`config.mk`:
```
export PLATFORM = asap7
export DESIGN_NAME = piso_serializer
export DESIGN_NICKNAME = d
export VERILOG_FILES = /design/src/rtl/piso_serializer.sv
export SDC_FILE = /design/constraint.sdc
export NUM_CORES = 1
export LEC_CHECK = 0
export ABC_AREA = 1
export BUFFER_PORTS_ARGS = -buffer_cell BUFx2_ASAP7_75t_R
export CELL_PAD_IN_SITES_DETAIL_PLACEMENT = 1
export CELL_PAD_IN_SITES_GLOBAL_PLACEMENT = 1
export CORE_MARGIN = 0.75
export CORE_UTILIZATION = 41
export CORNER = TC
export DETAILED_ROUTE_END_ITERATION = 12
export HOLD_SLACK_MARGIN = 15.0
export PLACE_DENSITY = 0.86
export SYNTH_ARGS = -nofsm -noshare
export SYNTH_HDL_FRONTEND = slang
export SYNTH_SLANG_ARGS = --single-unit
```
`constraint.sdc`:
```
# times in ps, capacitances in fF
create_clock -name clk -period 250 [get_ports clk]
set_input_delay 50 -clock clk [delete_from_list [all_inputs] [get_ports clk]]
set_output_delay 50 -clock clk [all_outputs]
set_load 2 [all_outputs]
```
`src/rtl/piso_serializer.sv`:
```
// Parallel-in serial-out frame serializer with valid/ready load handshake.
// Optional even-parity trailer bit is enabled by defining PISO_PARITY_EN.
module piso_serializer #(
  parameter int WIDTH     = 4,
  parameter int MSB_FIRST = 1
) (
  input  logic             clk,
  input  logic             rst_n,
  input  logic [WIDTH-1:0] ins,
  input  logic             load_valid,
  output logic             load_ready,
  output logic             sout,
  output logic             sout_valid,
  output logic             frame_start,
  output logic             busy
);

  localparam int CW = (WIDTH > 2) ? $clog2(WIDTH) : 1;
  localparam logic [CW-1:0] LAST = CW'(WIDTH - 1);

`ifdef PISO_PARITY_EN
  typedef enum logic [1:0] {IDLE = 2'd0, SHIFT = 2'd1, PARITY = 2'd2} state_t;
`else
  localparam logic [CW-1:0] PENULT = CW'(WIDTH - 2);
  typedef enum logic [0:0] {IDLE = 1'b0, SHIFT = 1'b1} state_t;
`endif

  state_t           state_reg;
  logic [WIDTH-1:0] shreg;
  logic [CW-1:0]    cnt_reg;
  logic             sout_reg;
  logic             sout_valid_reg;
  logic             frame_start_reg;
  logic             busy_reg;
  logic             load_ready_reg;
`ifdef PISO_PARITY_EN
  logic             parity_reg;
`endif

  logic             ins_first;
  logic [WIDTH-1:0] ins_shifted;
  logic             shreg_next;
  logic [WIDTH-1:0] shreg_shifted;

  // The first bit goes straight to sout on acceptance, so the shift register
  // holds the remaining bits already aligned to the outgoing end.
  generate
    if (MSB_FIRST != 0) begin : g_msb
      assign ins_first     = ins[WIDTH-1];
      assign ins_shifted   = {ins[WIDTH-2:0], 1'b0};
      assign shreg_next    = shreg[WIDTH-1];
      assign shreg_shifted = {shreg[WIDTH-2:0], 1'b0};
    end else begin : g_lsb
      assign ins_first     = ins[0];
      assign ins_shifted   = {1'b0, ins[WIDTH-1:1]};
      assign shreg_next    = shreg[0];
      assign shreg_shifted = {1'b0, shreg[WIDTH-1:1]};
    end
  endgenerate

  always_ff @(posedge clk or negedge rst_n) begin
    if (!rst_n) begin
      state_reg       <= IDLE;
      shreg           <= '0;
      cnt_reg         <= '0;
      sout_reg        <= 1'b0;
      sout_valid_reg  <= 1'b0;
      frame_start_reg <= 1'b0;
      busy_reg        <= 1'b0;
      load_ready_reg  <= 1'b1;
`ifdef PISO_PARITY_EN
      parity_reg      <= 1'b0;
`endif
    end else if (load_valid && load_ready_reg) begin
      state_reg       <= SHIFT;
      shreg           <= ins_shifted;
      cnt_reg         <= '0;
      sout_reg        <= ins_first;
      sout_valid_reg  <= 1'b1;
      frame_start_reg <= 1'b1;
      busy_reg        <= 1'b1;
      load_ready_reg  <= 1'b0;
`ifdef PISO_PARITY_EN
      parity_reg      <= ^ins;
`endif
    end else begin
      frame_start_reg <= 1'b0;
      case (state_reg)
        SHIFT: begin
          if (cnt_reg == LAST) begin
`ifdef PISO_PARITY_EN
            state_reg      <= PARITY;
            sout_reg       <= parity_reg;
            load_ready_reg <= 1'b1;
`else
            state_reg      <= IDLE;
            sout_reg       <= 1'b0;
            sout_valid_reg <= 1'b0;
            busy_reg       <= 1'b0;
            load_ready_reg <= 1'b1;
`endif
          end else begin
            cnt_reg  <= cnt_reg + CW'(1);
            sout_reg <= shreg_next;
            shreg    <= shreg_shifted;
`ifndef PISO_PARITY_EN
            // Ready rises one cycle early so it is high during the last bit.
            load_ready_reg <= (cnt_reg == PENULT);
`endif
          end
        end
        default: begin
          state_reg      <= IDLE;
          sout_reg       <= 1'b0;
          sout_valid_reg <= 1'b0;
          busy_reg       <= 1'b0;
          load_ready_reg <= 1'b1;
        end
      endcase
    end
  end

  assign load_ready  = load_ready_reg;
  assign sout        = sout_reg;
  assign sout_valid  = sout_valid_reg;
  assign frame_start = frame_start_reg;
  assign busy        = busy_reg;

endmodule
```
# After elaboration in Yosys (flattened, before gate mapping)
# Index checks and enable logic that the tools add are counted.
# Widths: inputs -> output; s select.
# totals
word_cells,34
reg_bits,11
# classes
muxes,19
addsub,1
reduce_logical,3
eq_ne,4
# op_table
operator,count
$mux 1,13
$mux 4,3
$mux 2,3
$eq 2x2->1 const B,2
$ne 3x1->1 const B,1
$add 2x1->2 const B,1
$ne 2x2->1 const B,1
$reduce_and 2->1,1
$reduce_bool 2->1,1
$logic_and 1x1->1,1

# Longest topological paths before layout
# Gate-level depths: netlist of run 1.
# depth
depth_word,4
mapped_depth,5
mapped_depth_nobuf,5

# Worst setup path before layout of run 1
# Ideal clock, no wire load.
# synth_path
path_kind,flip-flop to flip-flop
from,"register load_ready_reg, in the netlist load_ready"
to,register shreg[3]
path_slack_ps,57.9
t_arrival_ps,169.1
required_time_ps,226.9
setup_time_ps,23.1
n_path_buf,0
stages_incl_launch_ff,6
path_cell_list,DFFASRHQNx1 > INVx6 > NAND2x2 > NAND2x2 > INVx3 > OAI21x1
# synth_between
elab_chain_len,3
word_cells_on_any_way,5
# synth_rtl
item,line,text
"start, declared",35,logic load_ready_reg;
"start signal, assigned",108,load_ready_reg <= (cnt_reg == PENULT);
$logic_and 1x1->1 (*),74,end else if (load_valid && load_ready_reg) begin
$ne 2x2->1 (no line) or $reduce_bool 2->1 (tied branches),n/a,
$reduce_and 2->1 (no line),n/a,
"end signal, assigned",76,shreg <= ins_shifted;
"end signal, assigned",105,shreg <= shreg_shifted;
"end, declared",29,logic [WIDTH-1:0] shreg;
# Every way passes the cells marked *; elsewhere a longest branch is shown, timed or not.
# A chain may end at the register's enable or synchronous reset.

# Worst setup path in the final report of run 1
# layout_path
from,"register load_ready_reg, in the netlist load_ready"
to,output load_ready
# layout_rtl
item,line,text
"end, declared",11,"output logic load_ready,"
# No word-level cell between the ends.

==> results of run 1 <==
-- power groups by stage --
| stage | clock network [mW] | logic (mW) | registers (mW) |
|---|---|---|---|
| 5_1_grt | 0.0450 | 0.121 | 0.0987 |
| 4_1_cts | 0.0425 | 0.115 | 0.0972 |
| 6_report | 0.0422 | 0.113 | 0.0971 |
| 3_5_place_dp | 0 | 0.114 | 0.0986 |
| 3_3_place_gp | 0 | 0.113 | 0.0978 |
| 2_1_floorplan | 0 | 0.0944 | 0.0963 |
-- worst max-delay path, delay by kind of cell, from the launching register on --
kind                   cells  cell delay, ps
buffers and inverters      2              45
DFF                        1              94
-- how the worst max path moves through the flow --
stage                                 to  cells after the start  slack, ps                 start
detailed placement  shreg[2]$_DFFE_PN0P_                      5         52  load_ready$_DFF_PN1_
global placement    shreg[2]$_DFFE_PN0P_                      5         56  load_ready$_DFF_PN1_
floorplan           shreg[3]$_DFFE_PN0P_                      5         58  load_ready$_DFF_PN1_
global route                  load_ready                      2         15  load_ready$_DFF_PN1_
finish                        load_ready                      2         21  load_ready$_DFF_PN1_
CTS                           load_ready                      2         21  load_ready$_DFF_PN1_
-- cells by family (layout without fill, tap and decap cells) --
kind of cell	after synthesis	after routing	synth area share
compound gates	13	13	0.188
buf+inv	12	27	0.0931
flops	10	10	0.515
other cells	1	10	0.00594
simple gates	13	13	0.198
-- timing repair --
item                                    CTS  global route
endpoints found under the setup margin    0             0
hold buffers                              1             0
hold endpoints to repair                 10             0
-- synth_stat cells (all sizes together) --
| library cell | instances |
|---|---|
| NAND2 | 4 |
| NAND3 | 1 |
| AND3 | 1 |
| BUF | 1 |
| INV | 11 |
| OAI21 | 6 |
| AND2 | 1 |
| OA21 | 3 |
| AOI21 | 1 |
| AO21 | 3 |
| NOR3 | 1 |
| TIEHI | 1 |
| NOR2 | 5 |
| DFFASRHQN | 10 |
-- metal layers --
metal / up-vias / global-route usage
M1: 187 / -
M6: 0 / 0
M7: - / 0
M4: 13 / 0.0217
M5: 0 / 0.0385
M3: 18 / 0.115
M2: 263 / 0.0955
-- stage by stage --
step / instance area, µm² / worst slack [ps] / utilization / cells / total power, mW
5_1_grt: 9.83 / 15.0 / 0.576 / 103 / 0.265
2_1_floorplan: 7.76 / 57.9 / - / 58 / 0.191
3_3_place_gp: 9.36 / 55.6 / 0.549 / 98 / 0.211
3_5_place_dp: 9.36 / 51.6 / 0.549 / 98 / 0.213
4_1_cts: 9.83 / 20.6 / 0.576 / 103 / 0.255
6_report: 9.83 / 21.2 / 0.576 / 103 / 0.253
-- final cells by class --
| type | instances | share of cell area |
|---|---|---|
| Sequential cell | 10 | 0.386 |
| Multi-Input combinational cell | 26 | 0.289 |
| Timing Repair Buffer | 12 | 0.0890 |
| Tap cell | 30 | 0.0890 |
| Inverter | 11 | 0.0623 |
| Tie cell | 10 | 0.0445 |
| Clock buffer | 4 | 0.0401 |
==> results.yml, run 1 <==
clock_network:
  cts_tree: "built"
  clock_path_buffers: 2
  htreeDepth: 1
  clk_pin_slew_worst_paths_ps: 20
  clkLatencyLatePin_ps: 40
  cts_setup_buffers: 0
  cts_made_buffers: 3
  post_cts_resized: 0
  numClockSinks: 10
  clockRootBuffer: "BUFx2"
floorplanning:
  die_x_um: 5.74
  ios: 12
  die_h_um: 5.74
  rows: 15
  core_area_um2: 17.1
  dieArea_um2: 32.9
  initial_core_util: 0.432
power_and_ir_drop:
  peakVddDrop_uv: 6520
  clkPwrFrac: 0.167
  p_leak_nw: 5.67
  seq_power_share: 0.384
  net-switching-power_uw: 103
  power.density_nw_per_um2: 25700
  p_int_uw: 149
  p_sw_frac: 0.408
  pwr-share-comb: 0.449
setup_path:
  ff2ff_path_depth: 5
  cp_slowest_stage_delay_ps: 94
  startpoint_type: "register"
  cpMaxStageDelayCell: "DFFASRHQNx1"
  worst_ep_required_time_ps: 200
  cp_cell_sequence: "INVx6, BUFx2"
  crit_path_max_fanout: 4
  reg2reg_from: "load_ready$_DFF_PN1_"
  reg2reg_slack_ps: 53
  path_class: "reg2out"
  arrival_ps: 179
  endpoint_kind: "primary output"
  worst_r2r_endpoint: "shreg[3]$_DFFE_PN0P_"
placed_design:
  place_congestion: 0.497
  dpl.hpwl_um: 104
  port-buffer-count: 11
sta:
  setup_tns_ps: 0
  slew_headroom: 0.738
  timing.hold.ws_ps: 20.8
  fin_skew_ps: 2.27
  hold_viol: 0
  slew_viol_final: 0
  worstMarginPinSlew_ps: 83.9
  period_needed_ps: 229
  rsz0062_at_grt: "no"
  finalCritPeriodShare: 0.915
  max_freq_mhz: 4370
  setup_viol_count_final: 0
synth:
  synth_top_area_cell: "DFFASRHQNx1"
  synth_top_area_share: 0.515
  synth_area_um2: 7.36
  avgSynthCellArea_um2: 0.150
  synth-seq-cells: 10
  ys_top_cells_by_area: "DFFASRHQNx1 (51%), OAI21x1 (9.5%), NOR2x1 (4.8%)"
  ys_seq_area_frac: 0.515
  synth.distinct_cells: 19
  ys_warn_count: 1
  syn_inst: 49
layout:
  layout.cells.most_common: "BUFx2"
  regArea_um2: 3.79
  fillerInstances: 136
  drive_above_1_share: 0.370
  final_cell_mix: "BUFx2 (15), DFFASRHQNx1 (10), TIEHIx1 (10), INVx1 (7), OAI21x1 (6)"
  largest_reg_flops: 3
  synthToLayoutAreaGrowth_pct: 33.5
  nets: 81
  diodes: 0
  multi_input_area_um2: 2.84
detailed_routing:
  wl_m4_um: 5
  first_pass_iters: 2
  drc: 0
  routed_wl_um: 122
  drt-initial-drc-count: 1
  wl_per_cell_um: 1.18
  maxUsedRoutingLayer: "M5"
  viasPerCell: 4.67
  wl_m2_um: 42
  ant_nets: 0
  m3_length_um: 66
  vias: 481
grt:
  grt_max_degree: 11
  grt_pass1_vias: 541
  grt_usage: 0.0551
  grt_overflow: 0
  grt_pass1_wl_um: 218
run:
  drv_cap: 0
status:
  outcome: "finished, final reports clean"
hold_path:
  hold_path_class: "in2async"
Power figures use the tool's default switching activity.
==> inputs of run 2 (changes only) <==
--- a/config.mk
+++ b/config.mk
@@ -10,11 +10,11 @@
 export CELL_PAD_IN_SITES_DETAIL_PLACEMENT = 1
 export CELL_PAD_IN_SITES_GLOBAL_PLACEMENT = 1
 export CORE_MARGIN = 0.75
-export CORE_UTILIZATION = 41
+export CORE_UTILIZATION = 37
 export CORNER = TC
 export DETAILED_ROUTE_END_ITERATION = 12
 export HOLD_SLACK_MARGIN = 15.0
-export PLACE_DENSITY = 0.86
+export PLACE_DENSITY = 0.83
 export SYNTH_ARGS = -nofsm -noshare
 export SYNTH_HDL_FRONTEND = slang
 export SYNTH_SLANG_ARGS = --single-unit
==> constraint.sdc (replaced) <==
# times in ps, capacitances in fF
create_clock -name clk -period 205 [get_ports clk]
set_input_delay 41 -clock clk [delete_from_list [all_inputs] [get_ports clk]]
set_output_delay 41 -clock clk [all_outputs]
set_load 2 [all_outputs]
==> run 2 against run 1 <==
Effect of this change: critical path depth stayed put; sequential power rose by 15%; flip-flop and latch count is the same; via count up 1.5%; critical path type unchanged; largest cell class unchanged.
==> results.yml, run 2 (synthesis results as in run 1) <==
layout:
  fillerInstances: 144
  nets: 84
  synthToLayoutAreaGrowth_pct: 35.2
  largest_reg_flops: 3
  final-instance-count-excl-fill: 107
  final_cell_mix: "BUFx2 (16), DFFASRHQNx1 (10), TIEHIx1 (10), INVx1 (7), OAI21x1 (6)"
  multi_input_area_um2: 2.84
  regArea_um2: 3.79
  drive_above_1_share: 0.387
  diodes: 0
  layout.cells.most_common: "BUFx2"
sta:
  timing.hold.ws_ps: 23.2
  worstMarginPinSlew_ps: 59.9
  fin_skew_ps: 2.30
  max_freq_mhz: 5050
  setup_tns_ps: 0
  rsz0062_at_grt: "no"
  hold_viol: 0
  slew_headroom: 0.813
  setup_viol_count_final: 0
  period_needed_ps: 198
  finalCritPeriodShare: 0.967
  slew_viol_final: 0
placed_design:
  place_congestion: 0.492
  dp.cells: 102
  dpl.hpwl_um: 110
  port-buffer-count: 11
grt:
  grt_max_degree: 11
  grt_pass1_vias: 549
  grt_overflow: 0
  grt_pass1_wl_um: 220
  grt_usage: 0.0532
power_and_ir_drop:
  p_leak_nw: 5.71
  power.density_nw_per_um2: 30200
  total_power_uw: 300
  peakVddDrop_uv: 6430
run:
  drv_cap: 0
detailed_routing:
  ant_nets: 0
  drc: 0
  first_pass_iters: 2
  drt-initial-drc-count: 6
  vias: 488
  wl_per_cell_um: 1.22
  viasPerCell: 4.56
  routed_wl_um: 131
clock_network:
  clock_path_buffers: 2
  cts_tree: "built"
  clockRootBuffer: "BUFx2"
  htreeDepth: 1
  post_cts_resized: 0
  numClockSinks: 10
  clkLatencyLatePin_ps: 39
  clk_pin_slew_worst_paths_ps: 17
  cts_hold_buf: 1
  cts_made_buffers: 3
  cts_setup_buffers: 0
floorplanning:
  rows: 16
  dieArea_um2: 35.5
  initial_core_util: 0.385
  core_area_um2: 19.1
  die_h_um: 5.96
  die_x_um: 5.96
  ios: 12
setup_path:
  reg2reg_from: "load_ready$_DFF_PN1_"
  crit_path_max_fanout: 4
  crit_buf_inv: 2
  cp_slowest_stage_delay_ps: 78
  arrival_ps: 157
  critPathTopFamily: "flip-flops"
  cpMaxStageDelayCell: "DFFASRHQNx1"
  path_class: "reg2out"
  ff2ff_path_depth: 5
  worst_r2r_endpoint: "shreg[2]$_DFFE_PN0P_"
  worst_ep_required_time_ps: 164
  startpoint_type: "register"
  endpoint_kind: "primary output"
  cp_cell_sequence: "INVx6, BUFx2"
  reg2reg_slack_ps: 22
hold_path:
  hold_path_class: "in2reg"
  min_to: "shreg[1]$_DFFE_PN0P_"
  min_from: "ins[0]"
  hold_depth: 3
status:
  outcome: "finished, final reports clean"
[run 2: cell types whose count changed in the layout (fill, tap and decap cells not counted), sizes merged]
cell	change
BUF	+2
[run 2: how the worst max path moves through the flow]
| stage | start | endpoint | slack [ps] | cells past startpoint |
|---|---|---|---|---|
| after floorplan | load_ready$_DFF_PN1_ | shreg[3]$_DFFE_PN0P_ | 13 | 5 |
| after global placement | load_ready$_DFF_PN1_ | shreg[2]$_DFFE_PN0P_ | 27 | 5 |
| final | load_ready$_DFF_PN1_ | load_ready | 7 | 2 |
| after global routing | load_ready$_DFF_PN1_ | load_ready | 0.3 | 2 |
| after CTS | load_ready$_DFF_PN1_ | load_ready | 6 | 2 |
| after detailed placement | load_ready$_DFF_PN1_ | shreg[2]$_DFFE_PN0P_ | 21 | 5 |
[run 2: area by class of cell]
class / instances / share of cell area
clock buffers: 3 / 0.0220
well taps: 32 / 0.0937
tie cells: 10 / 0.0439
inverters: 11 / 0.0615
repair buffers: 15 / 0.113
flip-flops and latches: 10 / 0.381
multi-input cells: 26 / 0.286
[run 2: power breakdown]
| group | internal [mW] | switching [mW] | leakage (nW) |
|---|---|---|---|
| registers | 0.0929 | 0.0187 | 1.69 |
| clock network | 0.0151 | 0.0180 | 0.205 |
| logic | 0.0652 | 0.0905 | 3.82 |
| total | 0.173 | 0.127 | 5.71 |
[run 2: per-layer routing]
metal	track usage	up-vias	wire [µm]
M3	0.122	19	76
M5	0.0321	0	4
M4	0.0197	10	9
M2	0.0845	267	40
M6	0	0	0
M7	0	-	0
M1	-	192	-
[run 2: tightest hold or removal path, stage by stage]
cell,delay [ps]
BUFx2,15
NAND2x1,12
OAI21x1,8
[run 2: metrics by stage]
step	utilization	setup slack, ps	instance area (µm²)
2_1_floorplan	-	12.9	7.76
3_3_place_gp	0.502	26.8	9.59
3_5_place_dp	0.502	21.2	9.59
4_1_cts	0.517	6.32	9.89
5_1_grt	0.521	0.253	9.96
6_report	0.521	6.83	9.96
==> inputs of run 3 (changes only) <==
--- a/config.mk
+++ b/config.mk
@@ -13,6 +13,7 @@
 export CORE_UTILIZATION = 37
 export CORNER = TC
 export DETAILED_ROUTE_END_ITERATION = 12
+export GPL_ROUTABILITY_DRIVEN = 0
 export HOLD_SLACK_MARGIN = 15.0
 export PLACE_DENSITY = 0.83
 export SYNTH_ARGS = -nofsm -noshare
==> constraint.sdc (replaced) <==
# times in ps, capacitances in fF
create_clock -name clk -period 170 [get_ports clk]
set_input_delay 34 -clock clk [delete_from_list [all_inputs] [get_ports clk]]
set_output_delay 34 -clock clk [all_outputs]
set_load 2 [all_outputs]
==> run 3 against run 2 <==
Effect of this change: the run now ends with negative setup slack unresolved; largest power group unchanged; utilization increased by 7.9 points; via count increased by 11%; die area unchanged; clock skew increased by 0.079 ps; highest routed layer unchanged; global-route usage increased by 0.71 points; worst hold slack got worse by 5.3 ps; clock-buffer cell count increased by 1; largest cell class unchanged; critical path type unchanged; critical path depth increased by 2.
==> results.yml, run 3 (synthesis results as in run 1) <==
power_and_ir_drop:
  power.density_nw_per_um2: 40500
  p_leak_nw: 7.95
  p_sw_frac: 0.370
  p_int_uw: 293
  pwr-share-comb: 0.586
  net-switching-power_uw: 172
  peakVddDrop_uv: 10100
  seq_power_share: 0.283
  clkPwrFrac: 0.132
placed_design:
  dpl.hpwl_um: 113
  port-buffer-count: 11
  dp.cells: 107
  place_area_um2: 10.1
detailed_routing:
  routed_wl_um: 144
  wl_per_cell_um: 1.22
  vias: 542
  first_pass_iters: 2
  viasPerCell: 4.59
  drc: 0
  ant_nets: 0
  drt-initial-drc-count: 6
setup_path:
  reg2reg_slack_ps: -17
  crit_buf_inv: 4
  crit_path_frequent_cell: "BUFx6f"
  cpMaxStageDelayCell: "DFFASRHQNx1"
  endpoint_kind: "primary output"
  worst_ep_required_time_ps: 136
  ff2ff_path_depth: 6
  arrival_ps: 161
  reg2reg_from: "load_ready$_DFF_PN1_"
  path_class: "reg2out"
  cp_slowest_stage_delay_ps: 61
  cp_cell_sequence: "BUFx6f, INVx6, BUFx6f, BUFx6f"
  startpoint_type: "register"
  crit_path_max_fanout: 2
  worst_r2r_endpoint: "shreg[2]$_DFFE_PN0P_"
  critPathTopFamily: "flip-flops"
floorplanning:
  ios: 12
  initial_core_util: 0.385
  core_area_um2: 19.1
  dieArea_um2: 35.5
  die_h_um: 5.96
  rows: 16
  die_x_um: 5.96
grt:
  grt_overflow: 0
  grt_max_degree: 11
  grt_usage: 0.0602
  grt_pass1_vias: 586
  grt_pass1_wl_um: 253
sta:
  setup_ws_ps: -25.1
  setup_viol_count_final: 12
  slew_viol_final: 0
  setup_tns_ps: -140
  finalCritPeriodShare: 1.15
  slew_headroom: 0.829
  hold_viol: 0
  worstMarginPinSlew_ps: 54.6
  timing.hold.ws_ps: 17.9
  max_freq_mhz: 5130
  period_needed_ps: 195
  fin_skew_ps: 2.38
  rsz0062_at_grt: "yes"
layout:
  diodes: 0
  synthToLayoutAreaGrowth_pct: 55.8
  final_cell_mix: "BUFx2 (13), DFFASRHQNx1 (10), TIEHIx1 (10), BUFx3 (8), BUFx6f (7)"
  regArea_um2: 3.79
  final-instance-count-excl-fill: 118
  multi_input_area_um2: 2.84
  drive_above_1_share: 0.477
  layout.cells.most_common: "BUFx2"
  nets: 94
  largest_reg_flops: 3
  final_area_um2: 11.5
  fillerInstances: 148
clock_network:
  clock_path_buffers: 2
  clkLatencyLatePin_ps: 39
  numClockSinks: 10
  clk_pin_slew_worst_paths_ps: 19
  cts_made_buffers: 3
  cts_tree: "built"
  clockRootBuffer: "BUFx2"
  htreeDepth: 1
hold_path:
  min_from: "ins[2]"
  min_to: "shreg[3]$_DFFE_PN0P_"
  hold_depth: 3
  hold_path_class: "in2reg"
status:
  outcome: "complete, but fails checks"
  violations: "negative setup slack"
run:
  drv_cap: 0
==> run 3: final cells by class <==
class / count / area share
Clock buffer: 4 / 0.0343
Inverter: 11 / 0.0546
Multi-Input combinational cell: 26 / 0.248
Sequential cell: 10 / 0.330
Tap cell: 32 / 0.0813
Tie cell: 10 / 0.0381
Timing Repair Buffer: 25 / 0.213
==> run 3: routing by layer <==
metal | global-route usage | up-vias | routed length, µm
M2 | 0.0873 | 299 | 44
M5 | 0.0295 | 0 | 4
M3 | 0.150 | 21 | 83
M7 | 0 | - | 0
M6 | 0 | 0 | 0
M4 | 0.0222 | 9 | 11
M1 | - | 213 | -
==> run 3: per-stage QoR <==
stage	setup WS, ps	total power, mW	util
after floorplan	-19.6	0.281	-
after global placement	-0.0463	0.352	0.527
after detailed placement	-9.11	0.357	0.527
after CTS	-25.4	0.458	0.592
after global routing	-30.9	0.485	0.600
final	-25.1	0.465	0.600
==> run 3: power groups by stage <==
| stage | Combinational (mW) | Clock, mW | Sequential, mW |
|---|---|---|---|
| 4_1_cts | 0.265 | 0.0621 | 0.131 |
| 5_1_grt | 0.286 | 0.0654 | 0.134 |
| 6_report | 0.272 | 0.0612 | 0.131 |
| 3_5_place_dp | 0.224 | 0 | 0.133 |
| 2_1_floorplan | 0.140 | 0 | 0.142 |
| 3_3_place_gp | 0.220 | 0 | 0.132 |
==> run 3: how the worst max path moves through the flow <==
| stage | from | endpoint | slack (ps) | cells after the start |
|---|---|---|---|---|
| floorplan | load_ready$_DFF_PN1_ | shreg[2]$_DFFE_PN0P_ | -20 | 5 |
| CTS | load_ready$_DFF_PN1_ | load_ready | -25 | 4 |
| global route | load_ready$_DFF_PN1_ | load_ready | -31 | 4 |
| global placement | load_ready$_DFF_PN1_ | shreg[2]$_DFFE_PN0P_ | -0.05 | 6 |
| detailed placement | state_reg$_DFF_PN0_ | shreg[2]$_DFFE_PN0P_ | -9 | 5 |
| finish | load_ready$_DFF_PN1_ | load_ready | -25 | 4 |
==> run 3: worst register-to-register path, delay by kind of cell (launching register included) <==
kind                   cells  stage delay [ps]
AO/OA/AOI/OAI              1               15
buffers and inverters      3               64
flip-flops                 1               61
AND/OR/NAND/NOR            2               31
==> run 3: timing repair <==
item | CTS | global route
setup buffers | 4 | 0
gates resized for setup | 7 | 4
pin swaps | 1 | 5
hold endpoints to repair | 11 | 0
hold buffers | 3 | 0
endpoints found under the setup margin | 10 | 13
